<file path="src/rtl/dispatch_pkg.sv">
// -----------------------------------------------------------------------------
// dispatch_pkg
// Shared constants and types for the clause dispatch controller.
//   NUM_ENGINE : number of BCP engines / grant lines
//   CRED_MAX   : per-engine input queue depth (credits after reset)
//   CNT_W      : width of the load / dispatch clause counters
// -----------------------------------------------------------------------------
package dispatch_pkg;

    localparam int NUM_ENGINE = 4;
    localparam int CRED_MAX   = 4;
    localparam int CNT_W      = 10;
    localparam int CRED_W     = $clog2(CRED_MAX + 1);
    localparam int IDX_W      = (NUM_ENGINE > 1) ? $clog2(NUM_ENGINE) : 1;

    typedef logic [CRED_W-1:0] cred_t;
    typedef logic [CNT_W-1:0]  cnt_t;
    typedef logic [IDX_W-1:0]  idx_t;

    localparam cred_t CRED_FULL = cred_t'(CRED_MAX);
    localparam cnt_t  CNT_FULL  = {CNT_W{1'b1}};

    typedef enum logic [1:0] {
        IDLE     = 2'd0,
        DISPATCH = 2'd1,
        DONE     = 2'd2
    } state_t;

    // Round-robin pointer advance: the engine after the winner, wrapping.
    function automatic idx_t next_ptr(input idx_t idx);
        return (int'(idx) == NUM_ENGINE - 1) ? '0 : idx + 1'b1;
    endfunction

endpackage

</file>
<file path="src/rtl/rr_arbiter.sv">
// -----------------------------------------------------------------------------
// rr_arbiter
// Combinational round-robin arbiter. Scans requesters starting at i_ptr and
// wrapping; the first active request wins.
//   i_req   : request vector (one bit per requester)
//   i_ptr   : index where the scan starts
//   o_grant : one-hot winner (all zero when nothing requests)
//   o_idx   : index of the winner (zero when nothing requests)
//   o_any   : at least one request is active
// -----------------------------------------------------------------------------
module rr_arbiter #(
    parameter int N     = 4,
    parameter int IDX_W = (N > 1) ? $clog2(N) : 1
) (
    input  logic [N-1:0]     i_req,
    input  logic [IDX_W-1:0] i_ptr,
    output logic [N-1:0]     o_grant,
    output logic [IDX_W-1:0] o_idx,
    output logic             o_any
);

    // NOTE: every output gets a default before the loop so no path leaves a
    // value unassigned, which would otherwise infer a latch.
    always_comb begin
        logic [IDX_W-1:0] w_cand;
        w_cand  = '0;
        o_grant = '0;
        o_idx   = '0;
        o_any   = 1'b0;
        for (int k = 0; k < N; k++) begin
            w_cand = IDX_W'((int'(i_ptr) + k) % N);
            if (!o_any && i_req[w_cand]) begin
                o_any           = 1'b1;
                o_grant[w_cand] = 1'b1;
                o_idx           = w_cand;
            end
        end
    end

endmodule

</file>
<file path="src/rtl/clause_dispatch_ctrl.sv">
// -----------------------------------------------------------------------------
// clause_dispatch_ctrl
// Sequences the clause distribution datapath: counts clauses loaded into the
// clause buffer, then after start pops one clause per cycle and hands it to a
// BCP engine chosen round-robin among engines that still hold credits.
//   clock, reset   : clock / asynchronous active-low reset
//   load_sig_in    : one clause written into the buffer this cycle
//   start_in       : begin dispatch (honoured in IDLE only)
//   clear_in       : synchronous return to IDLE, counters and err cleared
//   src_empty_in   : clause buffer empty
//   eng_pop_in     : engine i consumed a clause, returning one credit
//   pop_out        : pop the clause buffer this cycle
//   grant_out      : one-hot destination engine of the popped clause
//   busy_out       : dispatching
//   done_out       : every loaded clause has been dispatched
//   load_cnt_out   : clauses loaded
//   disp_cnt_out   : clauses dispatched
//   err_out        : sticky error (load counter overflow or credit overflow)
// -----------------------------------------------------------------------------
module clause_dispatch_ctrl
    import dispatch_pkg::*;
(
    input  logic                  clock,
    input  logic                  reset,
    input  logic                  load_sig_in,
    input  logic                  start_in,
    input  logic                  clear_in,
    input  logic                  src_empty_in,
    input  logic [NUM_ENGINE-1:0] eng_pop_in,
    output logic                  pop_out,
    output logic [NUM_ENGINE-1:0] grant_out,
    output logic                  busy_out,
    output logic                  done_out,
    output logic [CNT_W-1:0]      load_cnt_out,
    output logic [CNT_W-1:0]      disp_cnt_out,
    output logic                  err_out
);

    state_t r_state;
    logic   r_busy;
    logic   r_done;
    cnt_t   r_load_cnt;
    cnt_t   r_disp_cnt;
    logic   r_err;
    idx_t   r_rr_ptr;
    cred_t  r_credit [NUM_ENGINE];

    cnt_t                  w_pending;
    logic [NUM_ENGINE-1:0] w_req;
    logic [NUM_ENGINE-1:0] w_arb_grant;
    idx_t                  w_arb_idx;
    logic                  w_arb_any;
    logic                  w_can_grant;
    logic [NUM_ENGINE-1:0] w_grant;
    logic                  w_load_ovf;
    logic                  w_pop_ovf;

    // The dispatcher never grants beyond what was loaded, so the difference
    // cannot wrap.
    assign w_pending = r_load_cnt - r_disp_cnt;

    always_comb begin
        w_req = '0;
        for (int i = 0; i < NUM_ENGINE; i++) begin
            w_req[i] = (r_credit[i] != '0);
        end
    end

    rr_arbiter #(
        .N     (NUM_ENGINE),
        .IDX_W (IDX_W)
    ) u_rr_arbiter (
        .i_req   (w_req),
        .i_ptr   (r_rr_ptr),
        .o_grant (w_arb_grant),
        .o_idx   (w_arb_idx),
        .o_any   (w_arb_any)
    );

    assign w_can_grant = (r_state == DISPATCH) && (w_pending != '0) &&
                         !src_empty_in && w_arb_any;
    assign w_grant     = w_can_grant ? w_arb_grant : '0;

    // A credit return to an engine that is already full, with no grant to
    // offset it, means the engine popped more than it was sent.
    always_comb begin
        w_pop_ovf = 1'b0;
        for (int i = 0; i < NUM_ENGINE; i++) begin
            if (eng_pop_in[i] && !w_grant[i] && (r_credit[i] == CRED_FULL)) begin
                w_pop_ovf = 1'b1;
            end
        end
    end

    assign w_load_ovf = load_sig_in && (r_load_cnt == CNT_FULL);

    // NOTE: all state here is sequential and uses non-blocking assignments so
    // every register samples the pre-edge values of its peers.
    always_ff @(posedge clock or negedge reset) begin
        if (!reset) begin
            r_state    <= IDLE;
            r_busy     <= 1'b0;
            r_done     <= 1'b0;
            r_load_cnt <= '0;
            r_disp_cnt <= '0;
            r_err      <= 1'b0;
            r_rr_ptr   <= '0;
            // NOTE: the credit array is a handful of flops that must start
            // full, so it is reset explicitly; a RAM-backed array would not be.
            for (int i = 0; i < NUM_ENGINE; i++) begin
                r_credit[i] <= CRED_FULL;
            end
        end else begin
            // Credits and the pointer track what actually moved on the wires,
            // so clear_in does not touch them.
            if (w_can_grant) begin
                r_rr_ptr <= next_ptr(w_arb_idx);
            end
            for (int i = 0; i < NUM_ENGINE; i++) begin
                if (w_grant[i] && !eng_pop_in[i]) begin
                    r_credit[i] <= r_credit[i] - 1'b1;
                end else if (!w_grant[i] && eng_pop_in[i] && (r_credit[i] != CRED_FULL)) begin
                    r_credit[i] <= r_credit[i] + 1'b1;
                end
            end

            if (clear_in) begin
                r_state    <= IDLE;
                r_busy     <= 1'b0;
                r_done     <= 1'b0;
                r_load_cnt <= '0;
                r_disp_cnt <= '0;
                r_err      <= 1'b0;
            end else begin
                if (load_sig_in && !w_load_ovf) begin
                    r_load_cnt <= r_load_cnt + 1'b1;
                end
                if (w_can_grant) begin
                    r_disp_cnt <= r_disp_cnt + 1'b1;
                end
                if (w_load_ovf || w_pop_ovf) begin
                    r_err <= 1'b1;
                end

                case (r_state)
                    IDLE: begin
                        if (start_in) begin
                            r_state <= DISPATCH;
                            r_busy  <= 1'b1;
                        end
                    end
                    DISPATCH: begin
                        // A load in the cycle pending drains keeps us here.
                        if ((w_pending == '0) && !load_sig_in) begin
                            r_state <= DONE;
                            r_busy  <= 1'b0;
                            r_done  <= 1'b1;
                        end
                    end
                    DONE: begin
                        if (load_sig_in) begin
                            r_state <= DISPATCH;
                            r_busy  <= 1'b1;
                            r_done  <= 1'b0;
                        end
                    end
                    default: begin
                        r_state <= IDLE;
                        r_busy  <= 1'b0;
                        r_done  <= 1'b0;
                    end
                endcase
            end
        end
    end

    assign pop_out      = w_can_grant;
    assign grant_out    = w_grant;
    assign busy_out     = r_busy;
    assign done_out     = r_done;
    assign load_cnt_out = r_load_cnt;
    assign disp_cnt_out = r_disp_cnt;
    assign err_out      = r_err;

endmodule
</file>
<file path="config.mk">
export PLATFORM = ihp-sg13g2
export DESIGN_NAME = clause_dispatch_ctrl
export DESIGN_NICKNAME = d
export VERILOG_FILES = /design/src/rtl/dispatch_pkg.sv /design/src/rtl/rr_arbiter.sv /design/src/rtl/clause_dispatch_ctrl.sv
export SDC_FILE = /design/constraint.sdc
export NUM_CORES = 1
export LEC_CHECK = 0
export BUFFER_PORTS_ARGS = -buffer_cell sg13g2_buf_2
export CORE_MARGIN = 24
export CORE_UTILIZATION = 52
export CTS_CLUSTER_SIZE = 7
export DETAILED_ROUTE_END_ITERATION = 8
export PLACE_DENSITY = 0.79
export SLEW_MARGIN = 10
export SYNTH_ARGS = -nofsm -noshare
export SYNTH_HDL_FRONTEND = slang
export SYNTH_SLANG_ARGS = --single-unit
</file>
<file path="constraint.sdc">
create_clock -name clock -period 1.3 [get_ports clock]
set_input_delay 0.26 -clock clock [delete_from_list [all_inputs] [get_ports clock]]
set_output_delay 0.26 -clock clock [all_outputs]
set_load 0.02 [all_outputs]
</file>
==> results of run 1 <==
logic make-up (layout without fill, tap and decap cells):
kind of cell | after synthesis | count (layout)
XOR/XNOR | 35 | 35
buffers and inverters | 20 | 182
multiplexers | 5 | 5
flip-flops | 38 | 38
AO/OA/AOI/OAI | 39 | 39
AND/OR/NAND/NOR | 138 | 138
layer usage:
metal,up-vias,track usage (%),routed length (µm)
Metal3,152,10.01,4142
Metal2,1146,18.00,5308
Metal4,8,0.04769,845
Metal5,-,0,83
Metal1,1298,-,-
through the flow:
step | worst slack, ps | std cells
after floorplan | 0.01099 | 275
after global placement | -27.79 | 385
after detailed placement | -94.48 | 385
after CTS | -213.6 | 418
after global routing | -380.0 | 437
final | -300.8 | 437
final cells by class:
type / count / area share, %
Multi-Input combinational cell: 217 / 40.18
Sequential cell: 38 / 32.62
Timing Repair Buffer: 153 / 22.88
Clock buffer: 14 / 2.863
Inverter: 13 / 1.276
Clock inverter: 2 / 0.1867
sequential cells by signal (all words and copies together) (netlist names):
signal	flops
load_cnt_out	10
r_rr_ptr	2
err_out	1
disp_cnt_out	10
r_state	1
done_out	1
busy_out	1
r_credit	12
timing repair:
action,CTS,global route
resized for setup,25,29
pin swaps,23,33
setup buffers,22,25
setup endpoints to repair,24,37
cloned,0,0
cells in the mapped netlist (all sizes together), types with 6 or more instances:
library cell | count | share of area [%]
nor2 | 48 | 8.4
dfrbpq | 38 | 43
xor2 | 26 | 8.8
nand2 | 18 | 3.1
a21oi | 16 | 3.5
o21ai | 14 | 3.0
inv | 13 | 1.7
nand3 | 11 | 2.3
nand4 | 10 | 2.5
and2 | 9 | 1.9
xnor2 | 9 | 3.0
nor2b | 8 | 1.7
buf | 7 | 2.5
nor4 | 6 | 2.0
power groups by stage:
stage | registers [µW] | logic, µW | clock network [µW]
after floorplan | 2110 | 768 | 0
after global placement | 2040 | 1150 | 0
after detailed placement | 2040 | 1190 | 0
after CTS | 2030 | 1260 | 603
after global routing | 2070 | 1580 | 658
final | 2050 | 1450 | 596
worst max-delay path, stage by stage (launching register included):
cell and delay (ps):
dfrbpq_2 190, xor2_1 110, nor4_2 220, nand3_1 140
buf_2 130, nand2_2 60, or3_1 130, inv_2 50
buf_8 80
how the worst max path moves through the flow:
stage / startpoint / slack [ps] / to
3_5_place_dp: load_cnt_out[4] / -90 / r_credit[6]
5_1_grt: load_cnt_out[5] / -380 / grant_out[3]
2_1_floorplan: r_credit[9] / 0.01 / r_credit[4]
4_1_cts: load_cnt_out[9] / -210 / grant_out[1]
3_3_place_gp: load_cnt_out[2] / -30 / r_credit[11]
6_report: load_cnt_out[5] / -300 / grant_out[3]
==> impl_metrics.json, run 1 <==
{
  "status": "complete, but fails checks",
  "failed_checks": "setup timing",
  "yosysWarningCount": 1,
  "area_growth_pct": 35.97,
  "grt_use_total_pct": 6.775,
  "synth_comb_area_leader": "simple AND/OR/NAND/NOR gates",
  "syn_nets": 285,
  "r2r_slack_ps": -210,
  "setup_ws_ps": -300.8,
  "ys.flop_type": "dfrbpq_1",
  "r2r-end": "r_credit[9]",
  "finClkSkew_ps": 10.21,
  "worstSetupStartpointType": "flip-flop",
  "hpwl_um": 7046,
  "worstHoldPathType": "input port to flip-flop",
  "rows": 23,
  "worst_ep_required_time_ps": 1040,
  "post_synth.cell_area_avg_um2": 15.59,
  "ys_types": 34,
  "n_fill_cell": 332,
  "p_comb_share_pct": 35.3,
  "final_common_cell": "buf_1",
  "r2r_start": "load_cnt_out[5]",
  "globalRouteOverflowTotal": 0,
  "register_area_um2": 1901,
  "slew_viol_final": 0,
  "critPathMaxFanout": 4,
  "drc": 0,
  "vdd_drop_max_mv": 11.86,
  "seq_power_share_pct": 50.1,
  "drt_iter0_drc": 236,
  "fin_util_pct": 73.91,
  "cts_buffers": 9,
  "max_cap_violations": 0,
  "swShare_pct": 29.63,
  "synthesis.area_um2": 4287,
  "die_x_um": 138.8,
  "wl_per_cell_um": 23.75,
  "p_per_area_nw_per_um2": 701.7,
  "dieArea_um2": 19270,
  "synth_cells": 275,
  "yosys.area_share.simple_pct": 29.33,
  "max_slew_margin_pct": 89.89,
  "via_per_inst": 5.959,
  "floorplan.initialDensity_pct": 54.36,
  "pwr-share-clk_pct": 14.6,
  "ys_seq_area_share_pct": 43.42,
  "place_congestion": 0.4922,
  "clockBufferDepth": 2,
  "power.leakage_uw": 0.1730,
  "antenna_left": 0,
  "setup-tns-final_ps": -5054,
  "hold_depth": 2,
  "min_period_ps": 1601,
  "cp.arrival_ps": 1340,
  "cts-root-buf": "buf_4",
  "synth.ff_latch_count": 38,
  "cts_htree_levels": 3,
  "multi_input_comb_area_um2": 2342,
  "grt_pass1_vias": 2433,
  "worst_slew_pin_slew_ps": 253.6,
  "grt_max_degree": 9,
  "nets": 442,
  "tritoncts": "built",
  "hold_ws_ps": 230.1,
  "hold_buffers": 0,
  "ff2ff_path_depth": 10,
  "antenna_found_initial": 0,
  "end_kind": "output pin",
  "whs_endpoint": "busy_out",
  "worstSetupPathType": "flip-flop to output pin",
  "grt_pass1_wl_um": 14830,
  "placed_area_um2": 5160,
  "num_vias": 2604,
  "top_level_ports": 38,
  "mostFrequentLayoutCells": "buf_1, buf_2, nor2_1",
  "drive_gt1_share_pct": 27.92,
  "clock_latency_ps": 230,
  "finalCritPeriodShare_pct": 123.1,
  "nWellTaps": 0,
  "path_clk_slew_ps": 50,
  "synth_compound_gate_area_share_pct": 9.052,
  "core_region_area_um2": 7887,
  "wl_um": 10380,
  "finalPower_uw": 4091,
  "finalHoldViolCount": 0,
  "clock_sinks": 38,
  "rsz0062_at_grt": "yes",
  "port_buffers": 37,
  "min_from": "clear_in",
  "internal_power_uw": 2878,
  "clock.fmax_mhz": 624.7,
  "setup_viol": 31,
  "die_h_um": 138.8,
  "diodes": 0,
  "muxShareOfSynthArea_pct": 2.158,
  "stdcell_area_um2": 5830,
  "synth_xor_area_share_pct": 11.85,
  "first_pass_iters": 4,
  "drv_fanout": 0,
  "p_switching_uw": 1212
}
Power figures use the tool's default switching activity.
==> inputs of run 2 (changes only) <==
Settings changed: CORE_UTILIZATION 52 to 42, PLACE_DENSITY 0.79 to 0.66.
==> impl_metrics.json, run 2 (same netlist as run 1, synthesis figures left out) <==
{
  "cts_htree_levels": 3,
  "critPathMaxFanout": 4,
  "cp_slowest_cell": "nor4_2",
  "worst_slew_pin_slew_ps": 258.6,
  "p_switching_uw": 1157,
  "nets": 432,
  "stdcell_area_um2": 5802,
  "globalRouteOverflowTotal": 0,
  "setup_viol": 20,
  "crit_path_max_incr_delay_ps": 210,
  "die_x_um": 149.0,
  "wl_um": 9663,
  "p_comb_share_pct": 34.8,
  "power.leakage_uw": 0.2892,
  "hpwl_um": 7123,
  "cp-endpoint": "grant_out[3]",
  "drive_gt1_share_pct": 27.63,
  "r2r-end": "r_credit[6]",
  "dieArea_um2": 22210,
  "wl_per_cell_um": 22.63,
  "finalHoldViolCount": 0,
  "regMostFlops": "r_credit",
  "setup_ws_ps": -238.9,
  "cp.arrival_ps": 1280,
  "finalCritPeriodShare_pct": 118.4,
  "tritoncts": "built",
  "die_h_um": 149.0,
  "nWellTaps": 0,
  "rsz0062_at_grt": "yes",
  "metal4_usage_pct": 0.02095,
  "cts-root-buf": "buf_4",
  "metal2_usage_pct": 16.15,
  "min_period_ps": 1539,
  "core_region_area_um2": 9907,
  "floorplan.initialDensity_pct": 43.28,
  "p_per_area_nw_per_um2": 696.0,
  "r2r_start": "disp_cnt_out[4]",
  "placed_area_um2": 5184,
  "failed_checks": "setup timing",
  "worstHoldPathType": "input port to flip-flop",
  "clock_sinks": 38,
  "ff2ff_path_depth": 11,
  "drv_fanout": 0,
  "antenna_found_initial": 0,
  "place_congestion": 0.5150,
  "crit_chain": "xor2_1 -> nor4_2 -> nand3_1 -> buf_4 -> nand2_2 -> or3_1 -> inv_2 -> buf_8",
  "worstSetupPathType": "flip-flop to output pin",
  "crit_start": "disp_cnt_out[4]",
  "grtUsagemetal3_pct": 8.922,
  "largest_reg_flops": 12,
  "grt_max_degree": 9,
  "vdd_drop_max_mv": 8.586,
  "mostFrequentLayoutCells": "buf_1, buf_2, nor2_1",
  "antenna_left": 0,
  "fin_util_pct": 58.57,
  "diodes": 0,
  "via_per_inst": 5.689,
  "seq_power_share_pct": 50.6,
  "max_slew_margin_pct": 89.69,
  "clockBufferDepth": 2,
  "grt_pass1_wl_um": 15110,
  "drc": 0,
  "final_common_cell": "buf_1",
  "cp_num_cells": 8,
  "end_kind": "output pin",
  "num_vias": 2429,
  "top_usage_layer": "Metal2",
  "post_layout_nonfiller_instances": 427,
  "first_pass_iters": 4,
  "grt_use_total_pct": 6.066,
  "r2r_slack_ps": -150,
  "clock.fmax_mhz": 649.8,
  "internal_power_uw": 2881,
  "dp_cells": 387,
  "critical_path_buf_inv_count": 3,
  "status": "complete, but fails checks",
  "clock_latency_ps": 230,
  "cp_top_family": "simple AND/OR/NAND/NOR gates",
  "port_buffers": 37,
  "drt_iter0_drc": 196,
  "pwr-share-clk_pct": 14.6,
  "max_cap_violations": 0,
  "path_clk_slew_ps": 40,
  "finClkSkew_ps": 8.200,
  "worstSetupStartpointType": "flip-flop",
  "worst_ep_required_time_ps": 1040,
  "cts_buffers": 9,
  "top_level_ports": 38,
  "area_growth_pct": 35.34,
  "rows": 26,
  "swShare_pct": 28.65,
  "slew_viol_final": 0,
  "grt_pass1_vias": 2439
}
[run 2: layout make-up]
class | count | area [µm²]
clock buffers | 14 | 166.9
inverters | 13 | 72.58
clock inverters | 2 | 10.89
multi-input cells | 217 | 2341
repair buffers | 143 | 1314
flip-flops and latches | 38 | 1898
fillers | 559 | 4104
[run 2: power by group through the flow]
stage / Sequential, µW / Clock, µW / Combinational (µW)
6_report: 2040 / 590 / 1410
2_1_floorplan: 2110 / 0 / 768
5_1_grt: 2060 / 653 / 1560
3_3_place_gp: 2040 / 0 / 1180
3_5_place_dp: 2050 / 0 / 1200
4_1_cts: 2040 / 598 / 1310
[run 2: metal layers]
metal   wire length, µm  up-vias
Metal5                0        -
Metal1                -     1269
Metal3             3901       80
Metal2             5350     1080
Metal4              411        0
[run 2: worst register-to-register path: stages, from the launching register on]
cell	delay [ps]
dfrbpq_2	190
xor2_1	110
nor4_2	210
nand3_1	130
buf_4	110
buf_2	80
nand4_1	60
buf_2	100
or2_1	110
buf_1	90
o21ai_1	50
mux2_1	110
[run 2: repair_timing]
| action | in CTS | in global routing |
|---|---|---|
| setup endpoints to repair | 23 | 38 |
| setup buffers | 26 | 8 |
| hold buffers | 0 | 0 |
| gates resized for setup | 29 | 18 |
| pin swaps | 24 | 24 |
| cloned | 0 | 0 |
[run 2: per-stage QoR]
stage / total power (µW) / TNS [ps] / setup slack, ps / hold WS [ps]
after global routing: 4270 / -4616 / -315.0 / 187.9
final: 4039 / -2576 / -238.9 / 206.4
after detailed placement: 3253 / -1870 / -134.4 / 361.8
after global placement: 3222 / -1239 / -105.3 / 350.3
after CTS: 3944 / -1553 / -186.1 / 192.7
after floorplan: 2881 / 0 / 0.01099 / 283.7
[run 2: worst min path at each step]
| stage | to | startpoint | cells after the start |
|---|---|---|---|
| 6_report | disp_cnt_out[9] | clear_in | 2 |
| 3_5_place_dp | r_state[1] | r_state[1] | 3 |
| 3_3_place_gp | r_state[1] | r_state[1] | 3 |
| 5_1_grt | disp_cnt_out[9] | clear_in | 2 |
| 2_1_floorplan | r_credit[8] | r_credit[8] | 1 |
| 4_1_cts | disp_cnt_out[9] | clear_in | 2 |
==> inputs of run 3 (changes only) <==
Settings changed: PLACE_DENSITY 0.66 to 0.63.
Clock period 1.3 ns to 1.75 ns, I/O delays scaled along.
==> impl_metrics.json, run 3 (same netlist as run 1, synthesis figures left out) <==
{
  "cp.arrival_ps": 1290,
  "die_h_um": 149.0,
  "wl_metal4_um": 138,
  "area_growth_pct": 14.35,
  "placed_area_um2": 4630,
  "slew_viol_final": 0,
  "worst_slew_pin_slew_ps": 269.3,
  "multi_input_comb_area_um2": 2286,
  "crit_chain": "nor2_2 -> nand4_1 -> buf_2 -> a21oi_2 -> nand4_1 -> inv_1 -> buf_2",
  "hold_depth": 2,
  "finalHoldViolCount": 0,
  "clockBufferDepth": 2,
  "drv_fanout": 0,
  "dieArea_um2": 22210,
  "wl_per_cell_um": 24.27,
  "setup_viol": 0,
  "clock_sinks": 38,
  "min_period_ps": 1640,
  "critPathMaxFanout": 6,
  "ff2ff_path_depth": 9,
  "cts-root-buf": "buf_4",
  "r2r_start": "disp_cnt_out[1]",
  "nets": 350,
  "post_layout_nonfiller_instances": 340,
  "clock_latency_ps": 230,
  "num_vias": 2037,
  "finalPower_uw": 2676,
  "n_fill_cell": 604,
  "final_common_cell": "nor2_1",
  "power.leakage_uw": 0.3308,
  "max_cap_violations": 0,
  "register_area_um2": 1876,
  "cts_htree_levels": 3,
  "wl_metal3_um": 3717,
  "core_region_area_um2": 9907,
  "top_layer": "Metal4",
  "grt_pass1_vias": 2009,
  "first_pass_iters": 4,
  "diodes": 0,
  "place_ws_ps": 168.0,
  "worstHoldPathType": "input port to flip-flop",
  "critical_path_buf_inv_count": 3,
  "min_from": "load_sig_in",
  "status": "finished clean",
  "cp_top_family": "simple AND/OR/NAND/NOR gates",
  "end_kind": "output pin",
  "metal2_length_um": 4394,
  "worst_ep_required_time_ps": 1400,
  "antenna_found_initial": 0,
  "cp_num_cells": 7,
  "vdd_drop_max_mv": 6.597,
  "setup_ws_ps": 109.9,
  "wl_um": 8251,
  "regMostFlops": "r_credit",
  "hpwl_um": 6445,
  "path_clk_slew_ps": 40,
  "nWellTaps": 0,
  "port_buffers": 37,
  "finClkSkew_ps": 4.706,
  "cp_slowest_cell": "dfrbpq_1",
  "grt_pass1_wl_um": 12800,
  "clock.fmax_mhz": 609.7,
  "grt_max_degree": 9,
  "mostFrequentLayoutCells": "nor2_1, buf_2, dfrbpq_1",
  "die_x_um": 149.0,
  "r2r-end": "r_credit[11]",
  "drive_gt1_share_pct": 21.47,
  "largest_reg_flops": 12,
  "max_slew_margin_pct": 89.26,
  "stdcell_area_um2": 4903,
  "hold_buffers": 0,
  "worstSetupStartpointType": "flip-flop",
  "place_congestion": 0.5129,
  "cts_buffers": 9,
  "finalCritPeriodShare_pct": 93.72,
  "p_per_area_nw_per_um2": 545.8,
  "dp_cells": 321,
  "crit_path_max_incr_delay_ps": 230,
  "r2r_slack_ps": 130,
  "via_per_inst": 5.991,
  "top_level_ports": 38,
  "antenna_left": 0,
  "worstSetupPathType": "flip-flop to output pin",
  "drt_iter0_drc": 160,
  "globalRouteOverflowTotal": 0,
  "grt_use_total_pct": 5.221,
  "whs_endpoint": "r_state[1]",
  "tritoncts": "built",
  "drc": 0,
  "rows": 26,
  "floorplan.initialDensity_pct": 43.28
}
-- run 3: cell count changes in the layout (fill, tap and decap cells not counted), moves of 8 or more --
cell / delta
dfrbpq_2: -12
buf_8: -10
buf_1: -67
buf_2: -8
dfrbpq_1: +12
-- run 3: what timing repair did --
action / CTS / global route
setup buffers: 4 / 4
endpoints found under the setup margin: 2 / 9
pin swaps: 2 / 5
gates resized for setup: 1 / 18
-- run 3: layout make-up --
class / instances / share of cell area [%]
clock inverters: 2 / 0.2221
flip-flops and latches: 38 / 38.27
clock buffers: 9 / 2.665
multi-input cells: 217 / 46.63
inverters: 13 / 1.480
repair buffers: 61 / 10.73
-- run 3: worst max path at each step --
| stage | from | end | slack [ps] |
|---|---|---|---|
| 2_1_floorplan | load_cnt_out[4] | grant_out[3] | 330 |
| 3_3_place_gp | disp_cnt_out[1] | grant_out[3] | 210 |
| 3_5_place_dp | disp_cnt_out[1] | grant_out[3] | 170 |
| 4_1_cts | r_credit[0] | grant_out[1] | 20 |
| 5_1_grt | r_credit[4] | pop_out | -10 |
| 6_report | r_credit[1] | grant_out[1] | 110 |
-- run 3: metrics by stage --
| step | utilization [%] | setup TNS (ps) | hold WS (ps) |
|---|---|---|---|
| floorplan | - | 0 | 283.7 |
| global placement | 46.74 | 0 | 311.7 |
| detailed placement | 46.74 | 0 | 318.0 |
| CTS | 48.57 | 0 | 298.0 |
| global route | 49.49 | -18.23 | 287.0 |
| finish | 49.49 | 0 | 304.3 |
-- run 3: worst reg2reg max path: cells and delay by family, from the launching register on --
kind,cells,stage delay (ps)
xor+xnor,1,140
buf+inv,2,250
compound gates,1,190
flops,1,230
simple gates,5,700
-- run 3: report_power, final --
part           internal, µW  switching, µW
Sequential             1430            168
Combinational           314            373
Clock                   192            197
-- run 3: metal layers --
layer,track usage [%],vias up
Metal3,8.216,28
Metal4,0,0
Metal5,0,-
Metal1,-,1104
Metal2,13.22,905
